`src/rtl/counter_mod_n.sv`:
```
// counter_mod_n: cascadable modulo-MOD up/down counter with parallel load.
//
// Build option:
//   COUNTER_CASCADE_HOLD_EN  when defined, a down-counting stage sitting at 0
//                            with all higher stages at 0 (upper_zero=1) holds
//                            at 0 instead of wrapping, and raises done.
//                            When undefined, upper_zero has no effect, the
//                            counter always wraps 0 -> MOD-1 and done is 0.
//
// Per-edge priority: rst > load > count enable (enablen low) > hold.
// rco_L depends only on state, enablen, up and the cascade hold condition,
// never on load, so a higher stage can be loaded in the same cycle.

module counter_mod_n #(
   parameter int W   = 4,
   parameter int MOD = 10
) (
   input  logic         clk,
   input  logic         rst,
   input  logic         enablen,
   input  logic         load,
   input  logic         up,
   input  logic [W-1:0] in,
   input  logic         upper_zero,
   output logic [W-1:0] count,
   output logic         rco_L,
   output logic         done
);

   localparam logic [W-1:0] MAX_VAL = W'(MOD - 1);
   localparam logic [W-1:0] ONE     = W'(1);
   localparam logic [W:0]   MOD_EXT = (W + 1)'(MOD);

`ifdef COUNTER_CASCADE_HOLD_EN
   localparam logic HOLD_EN = 1'b1;
`else
   localparam logic HOLD_EN = 1'b0;
`endif

   logic [W-1:0] count_q;
   logic [W-1:0] count_d;
   logic [W-1:0] load_val;
   logic [W-1:0] inc_val;
   logic [W-1:0] dec_val;
   logic         at_top;
   logic         at_zero;
   logic         terminal;
   logic         hold_zero;
   logic         step_en;

   // Terminal and cascade-hold detection from current state and live inputs.
   always_comb begin
      at_top    = (count_q == MAX_VAL);
      at_zero   = (count_q == '0);
      terminal  = up ? at_top : at_zero;
      hold_zero = HOLD_EN & ~up & at_zero & upper_zero;
      step_en   = ~enablen;
   end

   // Combinational status outputs; a held stage never ripples a borrow.
   always_comb begin
      rco_L = ~(step_en & terminal & ~hold_zero);
      done  = hold_zero;
   end

   // Candidate next values; out-of-range state is folded back into range.
   always_comb begin
      load_val = ({1'b0, in} >= MOD_EXT) ? MAX_VAL : in;

      if (count_q >= MAX_VAL) begin
         inc_val = '0;
      end else begin
         inc_val = count_q + ONE;
      end

      if (count_q > MAX_VAL) begin
         dec_val = MAX_VAL;
      end else if (at_zero) begin
         dec_val = hold_zero ? '0 : MAX_VAL;
      end else begin
         dec_val = count_q - ONE;
      end
   end

   // Next-state select: load beats counting, otherwise hold.
   always_comb begin
      count_d = count_q;
      if (load) begin
         count_d = load_val;
      end else if (step_en) begin
         count_d = up ? inc_val : dec_val;
      end
   end

   // State register with synchronous reset taking priority over everything.
   always_ff @(posedge clk) begin
      if (rst) begin
         count_q <= '0;
      end else begin
         count_q <= count_d;
      end
   end

   assign count = count_q;

endmodule

```
`config.mk`:
```
export PLATFORM = ihp-sg13g2
export DESIGN_NAME = counter_mod_n
export DESIGN_NICKNAME = d
export VERILOG_FILES = /design/src/rtl/counter_mod_n.sv
export SDC_FILE = /design/constraint.sdc
export NUM_CORES = 1
export LEC_CHECK = 0
export BUFFER_PORTS_ARGS = -buffer_cell sg13g2_buf_2
export CAP_MARGIN = 20
export CORE_AREA = 25 25 88 91
export CTS_BUF_LIST = sg13g2_buf_4 sg13g2_buf_8
export DETAILED_ROUTE_END_ITERATION = 10
export DIE_AREA = 0 0 113 116
export GPL_ROUTABILITY_DRIVEN = 1
export PLACE_DENSITY = 0.37
export SKIP_LAST_GASP = 1
export SYNTH_ARGS = -nofsm -noshare
export SYNTH_HDL_FRONTEND = slang
export SYNTH_SLANG_ARGS = --single-unit
```
`constraint.sdc`:
```
create_clock -name clk -period 1.2 [get_ports clk]
set_input_delay 0 -clock clk [delete_from_list [all_inputs] [get_ports clk]]
set_output_delay 0 -clock clk [all_outputs]
set_load 0.02 [all_outputs]
```
==> results of run 1 <==
[routing by layer]
layer	vias to the layer above	GRT usage, %
Metal5	-	0
Metal4	0	0
Metal3	4	3.67
Metal2	207	5.66
Metal1	274	-
[path summary, 6_finish.rpt]
check | slack [ns] | cells after the start | to
worst min register to register | 0.45 | 3 | count[1]$_SDFFE_PP0P_
worst max register to register | 0.25 | 5 | count[3]$_SDFFE_PP0P_
worst min-delay path | 0.05 | 3 | count[2]$_SDFFE_PP0P_
worst max-delay path | 0.25 | 5 | count[3]$_SDFFE_PP0P_
[metrics by stage]
step	hold WS, ns	cells
floorplan	0.0558	68
global placement	0.141	85
detailed placement	0.141	85
CTS	0.0454	89
global route	0.0490	89
finish	0.0459	89
[cell type report]
cell class                 instances  area share, %
clock buffer                       3           4.41
timing repair buffer              23           20.2
inverter                           4           2.21
sequential                         4           19.9
tie                                5           3.68
multi-input combinational         50           49.6
[power groups by stage]
| stage | logic, mW | registers, mW | clock network [mW] |
|---|---|---|---|
| floorplan | 0.0685 | 0.204 | 0 |
| global placement | 0.104 | 0.202 | 0 |
| detailed placement | 0.103 | 0.202 | 0 |
| CTS | 0.105 | 0.201 | 0.131 |
| global route | 0.120 | 0.202 | 0.142 |
| finish | 0.105 | 0.201 | 0.126 |
[layout by cell type (no fill, tap or decap), types with 3 or more instances in the layout]
| master | count |
|---|---|
| a21oi_1 | 4 |
| nor3_1 | 7 |
| tiehi | 4 |
| dfrbpq_1 | 4 |
| o21ai_1 | 11 |
| nand2_1 | 3 |
| nor2_1 | 3 |
| buf_2 | 13 |
| nand2b_1 | 6 |
| buf_1 | 9 |
| buf_4 | 3 |
| inv_1 | 4 |
[logic make-up (layout without fill, tap and decap cells)]
| group | count (synthesis) | count (layout) | share of synthesized area [%] |
|---|---|---|---|
| and+or+nand+nor | 29 | 29 | 33.6 |
| other | 2 | 5 | 1.83 |
| AOI/OAI and AO/OA | 18 | 18 | 22.1 |
| DFF | 4 | 4 | 24.7 |
| muxes | 1 | 1 | 2.28 |
| xor gates and xnor gates | 2 | 2 | 3.65 |
| buffers and inverters | 9 | 30 | 11.9 |
[worst register-to-register path: cells and delay by family (launching register included)]
family	cells	stage delay, ns
compound gates	3	0.36
buf+inv	1	0.12
flops	1	0.26
simple gates	1	0.08
==> metrics.csv, run 1 <==
metric,value,unit
IO Port Bufs,13,
status,"finished, final reports clean",
routed via count,485,
CTS clock-pin slew for the worst setup and hold paths,0.03,ns
Critical-path top delay cell,dfrbpq_1,
Synth area leaders,"dfrbpq_1 (25%), o21ai_1 (13%), nor3_1 (8.0%)",
"Warnings, synthesis",1,
CORE AREA,4010,sq um
critical path launch point type,register,
share of layout cells above drive strength 1,18.0,%
Top Metal Used,Metal4,
Fillers,308,
Final Routed Wirelength,1920,microns
share of the yosys chip area belonging to registers,24.7,%
Worst slew margin,93.5,%
final cell utilization of the core,24.6,%
FF-to-FF Start,count[3]$_SDFFE_PP0P_,
max incr delay on CP,0.26,ns
TritonRoute pass-1 iters,4,
die area,13100,sq um
CTS tree,built,
initial DRC count,48,
Crit path max-delay family,compound AO/OA/AOI/OAI gates,
Seq pwr share,46.5,%
GPL Wtd Cong,0.472,
Resize count post-CTS,0,
Tapcells,0,
Initial Utilization,19.8,%
Clk pwr share,29.3,%
Area after DPL,927,sq um
CP startpoint,count[3]$_SDFFE_PP0P_,
Crit Path Class,reg -> reg,
Synth area leader,dfrbpq_1,
"count leader, synth",o21ai_1,
Clock Root Buffer,buf_4,
mapped cell area,795,sq um
critical-path maximum fanout,8,
Crit path required time,1.23,ns
pin count of the biggest net entering global routing,9,
Post-CTS Setup Bufs,0,
final instance area,987,sq um
DR WL/cell,21.5,microns
# rows,17,
WL Metal2,1070,microns
Final min period,0.952,ns
Yosys top cell area share,24.7,%
Metal4 wire length,10,microns
DRC violations left,0,
Leak,188,nW
pwr dens,437,nW/um^2
combinational power share,24.2,%
sw frac,23.5,%
CP Cell Sequence,buf_1 > nand2b_1 > o21ai_1 > a221oi_1 > o21ai_1,
predominant post-synthesis flop cell,dfrbpq_1,
routed vias/inst,5.45,
Yosys reg bits,4,
hold buffers post-CTS,1,
Final Power,0.431,mW
VDD IR max,1.42,mV
endpoint class of the critical path,register,
pre-CTS WS,0.264,ns
io pins,16,
Clock Skews,0.000547,ns
worst min-delay path category,in -> reg,
Crit path arrival time,0.98,ns
total negative slack,0,ns
crit share post-route,79.4,%
P_sw,0.102,mW
Slew Limit Fails,0,
Synth Instances,65,
area of the multi-input gates,490,sq um
max-fanout violation count,0,
Die W,113,microns
die height,116,microns
CTS Buf Count,3,
setup ws final,0.248,ns
P&R area growth vs syn,24.2,%
antenna cells,0,
cell mode on critical path,o21ai_1,
DPL Wire Length,1590,microns
HP Start,in[2],
"Distinct cells, synth",25,
Metal3 wire length,840,microns
Mapped Avg Cell Area,12.2,sq um
synth cell count leaders,"o21ai_1 (11), nor3_1 (7), nand2b_1 (6)",
Layout Nets,101,
clock latency on the worst-skew pair,0.15,ns
Bufs and invs on worst path,1,
GR Overflow Total,0,
count of endpoints failing setup in the final report,0,
worst slew pin tran,0.164,ns
DRT antenna net count,0,
initial antenna violation count,0,
Clock H-tree levels,1,
max reg flops,4,
final hold viol count,0,
Fmax achieved,1050,MHz
Int Power,0.330,mW
RSZ-0062 raised after global routing,no,
Num Clock Sinks,4,
GRT Total Usage,2.29,%
first-pass GRT wire length,3200,microns
max cap viols,0,
vias in the first global route,516,
FF+latch area,196,sq um
maximum clock path buffer count,2,
Power figures use the tool's default switching activity.
==> run 2: changes to the inputs <==
--- a/config.mk
+++ b/config.mk
@@ -5,6 +5,7 @@
 export SDC_FILE = /design/constraint.sdc
 export NUM_CORES = 1
 export LEC_CHECK = 0
+export ABC_AREA = 1
 export BUFFER_PORTS_ARGS = -buffer_cell sg13g2_buf_2
 export CAP_MARGIN = 20
 export CORE_AREA = 25 25 88 91
@@ -12,7 +13,7 @@
 export DETAILED_ROUTE_END_ITERATION = 10
 export DIE_AREA = 0 0 113 116
 export GPL_ROUTABILITY_DRIVEN = 1
-export PLACE_DENSITY = 0.37
+export PLACE_DENSITY = 0.35
 export SKIP_LAST_GASP = 1
 export SYNTH_ARGS = -nofsm -noshare
 export SYNTH_HDL_FRONTEND = slang
==> constraint.sdc (replaced) <==
create_clock -name clk -period 0.84 [get_ports clk]
set_input_delay 0 -clock clk [delete_from_list [all_inputs] [get_ports clk]]
set_output_delay 0 -clock clk [all_outputs]
set_load 0.02 [all_outputs]
==> run 2 against run 1 <==
- clock-buffer cell count stayed put
- critical path depth is 1 higher
- global-route usage is 0.23 points lower
- utilization is 0.41 points higher
- worst setup slack worse by 0.24 ns
- power is 48% higher
- largest cell class unchanged
- largest power group unchanged
==> metrics.csv, run 2 <==
metric,value,unit,change
synth cell count leaders,"nand2_1 (12), a21oi_1 (8), inv_1 (7)",,"was o21ai_1 (11), nor3_1 (7), nand2b_1 (6)"
routed vias/inst,4.95,,was 5.45
Metal3 usage in global routing,3.95,%,was 3.67%
worst reg2reg setup slack,0.04,ns,was 0.25 ns
die height,116,microns,unchanged
final instance area,1000,sq um,was 987 sq um
Synth area leaders,"dfrbpq_1 (29%), nand2_1 (13%), a21oi_1 (11%)",,"was dfrbpq_1 (25%), o21ai_1 (13%), nor3_1 (8.0%)"
"Warnings, synthesis",1,,unchanged
Fillers,309,,was 308
Mapped Avg Cell Area,11.2,sq um,was 12.2 sq um
share of the yosys chip area belonging to registers,28.8,%,was 24.7%
RSZ-0062 raised after global routing,yes,,was no
crit share post-route,98.5,%,
grt Metal4 use,0,%,unchanged
first-pass GRT wire length,2890,microns,was 3200 microns
setup ws final,0.0123,ns,was 0.248 ns
worst reg2reg path depth,7,,was 5
Fmax achieved,1210,MHz,
fin cells,92,,was 89
Seq pwr share,45.6,%,was 46.5%
Slew Limit Fails,0,,unchanged
"most common cell after layout, fill and taps aside",buf_2,,unchanged
max-fanout violation count,0,,unchanged
Crit path arrival time,0.83,ns,was 0.98 ns
share of layout cells above drive strength 1,28.3,%,was 18.0%
Synth area leader,dfrbpq_1,,unchanged
Tapcells,0,,unchanged
CP endpoint,rco_L,,was count[3]$_SDFFE_PP0P_
Area after DPL,904,sq um,was 927 sq um
DR WL/cell,20.3,microns,was 21.5 microns
Final min period,0.828,ns,
Yosys top cell area share,28.8,%,was 24.7%
CTS tree,built,,unchanged
Final Routed Wirelength,1870,microns,was 1920 microns
max cap viols,0,,unchanged
CTS Buf Count,3,,unchanged
Clock Skews,0.0000960,ns,was 0.000547 ns
Initial Utilization,17.0,%,was 19.8%
"Distinct cells, synth",20,,was 25
Num Clock Sinks,4,,unchanged
DRT antenna net count,0,,unchanged
CORE AREA,4010,sq um,unchanged
Leak,187,nW,was 188 nW
critical path launch point type,register,,unchanged
initial antenna violation count,0,,unchanged
Worst slew margin,90.8,%,was 93.5%
endpoint class of the critical path,primary output,,was register
GRT Total Usage,2.06,%,was 2.29%
GPL Wtd Cong,0.493,,was 0.472
critical-path maximum fanout,5,,was 8
TritonRoute pass-1 iters,6,,was 4
pwr dens,638,nW/um^2,was 437 nW/um^2
most frequent cells in the layout,"buf_2 (14), nand2_1 (12), buf_1 (10)",,"was buf_2 (13), o21ai_1 (11), buf_1 (9)"
Metal2 usage,4.29,%,was 5.66%
Clock Root Buffer,buf_4,,unchanged
worst slew pin tran,0.232,ns,was 0.164 ns
VDD IR max,7.25,mV,was 1.42 mV
P&R area growth vs syn,47.5,%,was 24.2%
pin count of the biggest net entering global routing,8,,was 9
routed via count,455,,was 485
sw frac,24.1,%,was 23.5%
DPL Wire Length,1550,microns,was 1590 microns
initial DRC count,31,,was 48
antenna cells,0,,unchanged
Layout Nets,104,,was 101
Int Power,0.486,mW,was 0.330 mW
Synth Instances,61,,was 65
predominant post-synthesis flop cell,dfrbpq_1,,unchanged
reg2reg end,count[1]$_SDFFE_PP0P_,,was count[3]$_SDFFE_PP0P_
IO Port Bufs,13,,unchanged
count of endpoints failing setup in the final report,0,,unchanged
mapped cell area,680,sq um,was 795 sq um
GR Overflow Total,0,,unchanged
CP startpoint,count[1]$_SDFFE_PP0P_,,was count[3]$_SDFFE_PP0P_
vias in the first global route,499,,was 516
Crit Path Class,reg -> out,,was reg -> reg
combinational power share,26.6,%,was 24.2%
Clock H-tree levels,1,,unchanged
die area,13100,sq um,unchanged
pre-CTS WS,0.00101,ns,was 0.264 ns
Final Power,0.640,mW,was 0.431 mW
Post-Place Cells,88,,was 85
Crit path required time,0.84,ns,was 1.23 ns
status,"finished, final reports clean",,unchanged
# rows,17,,unchanged
Clk pwr share,27.7,%,was 29.3%
"count leader, synth",nand2_1,,was o21ai_1
CTS clock-pin slew for the worst setup and hold paths,0.03,ns,about the same
Die W,113,microns,unchanged
FF-to-FF Start,count[1]$_SDFFE_PP0P_,,was count[3]$_SDFFE_PP0P_
maximum clock path buffer count,2,,unchanged
P_sw,0.154,mW,was 0.102 mW
Yosys reg bits,4,,unchanged
DRC violations left,0,,unchanged
GRT busiest layer,Metal2,,unchanged
io pins,16,,unchanged
final hold viol count,0,,unchanged
max reg flops,4,,unchanged
clock latency on the worst-skew pair,0.15,ns,about the same
worst min-delay path category,in -> reg,,unchanged
-- run 2: cell count changes in the layout (fill, tap and decap cells not counted), sizes merged, moves of 2 or more --
cell | before | now
nor2 | 3 | 7
nand3 | 1 | 4
nand2b | 6 | 1
buf | 25 | 28
a21oi | 4 | 8
nor3 | 7 | 1
inv | 4 | 7
o21ai | 11 | 5
nand2 | 3 | 13
and3 | 2 | 0
-- run 2: cell type report --
class	count	area, sq um	share of cell area (%)
Sequential cell	4	201	20.1
Multi-Input combinational cell	47	445	44.3
Timing Repair Buffer	26	240	23.9
Tie cell	5	36.3	3.62
Clock buffer	3	43.5	4.34
Inverter	7	38.1	3.80
-- run 2: layer usage --
metal	part of all wire (%)	routed length, microns
Metal5	0	0
Metal4	0.37	7
Metal2	45	836
Metal3	55	1030
-- run 2: worst min path at each step --
stage | from | end | slack, ns | cells past startpoint
after CTS | in[3] | count[2]$_SDFFE_PP0P_ | 0.09 | 4
after global placement | rst | count[1]$_SDFFE_PP0P_ | 0.15 | 2
after floorplan | rst | count[1]$_SDFFE_PP0P_ | 0.05 | 1
after detailed placement | rst | count[1]$_SDFFE_PP0P_ | 0.14 | 2
final | in[3] | count[2]$_SDFFE_PP0P_ | 0.08 | 4
after global routing | enablen | count[3]$_SDFFE_PP0P_ | 0.12 | 4
-- run 2: cells by family after synthesis --
logic type,share of synthesized area [%]
xor gates and xnor gates,6.40
DFF,28.8
AOI/OAI and AO/OA,21.3
buffers and inverters,6.67
and+or+nand+nor,34.7
other,2.13
-- run 2: worst max-delay path: stages (launching register included) --
cell and delay [ns]:
dfrbpq_2 0.21, nor2_2 0.08, a21oi_2 0.09, buf_1 0.08, nor2_1 0.06, o21ai_1 0.05, buf_2 0.10
-- run 2: power by group through the flow --
stage | clock network (mW) | logic (mW) | registers [mW]
6_report | 0.178 | 0.171 | 0.292
5_1_grt | 0.200 | 0.193 | 0.294
4_1_cts | 0.184 | 0.164 | 0.292
3_5_place_dp | 0 | 0.158 | 0.289
3_3_place_gp | 0 | 0.158 | 0.290
2_1_floorplan | 0 | 0.0752 | 0.299
-- run 2: per-stage QoR --
| stage | TNS [ns] | utilization, % | hold WS [ns] |
|---|---|---|---|
| after floorplan | 0 | - | 0.0527 |
| after global placement | -0.0174 | 22.5 | 0.148 |
| after detailed placement | 0 | 22.5 | 0.142 |
| after CTS | 0 | 24.4 | 0.0869 |
| after global routing | -0.183 | 25.0 | 0.116 |
| final | 0 | 25.0 | 0.0828 |
-- run 2: timing repair --
item	4_1_cts	5_1_grt
hold buffers	1	0
setup endpoints to repair	2	3
pin swaps	0	1
resized for setup	5	2
endpoints found under the hold margin	2	0
setup buffers	0	0
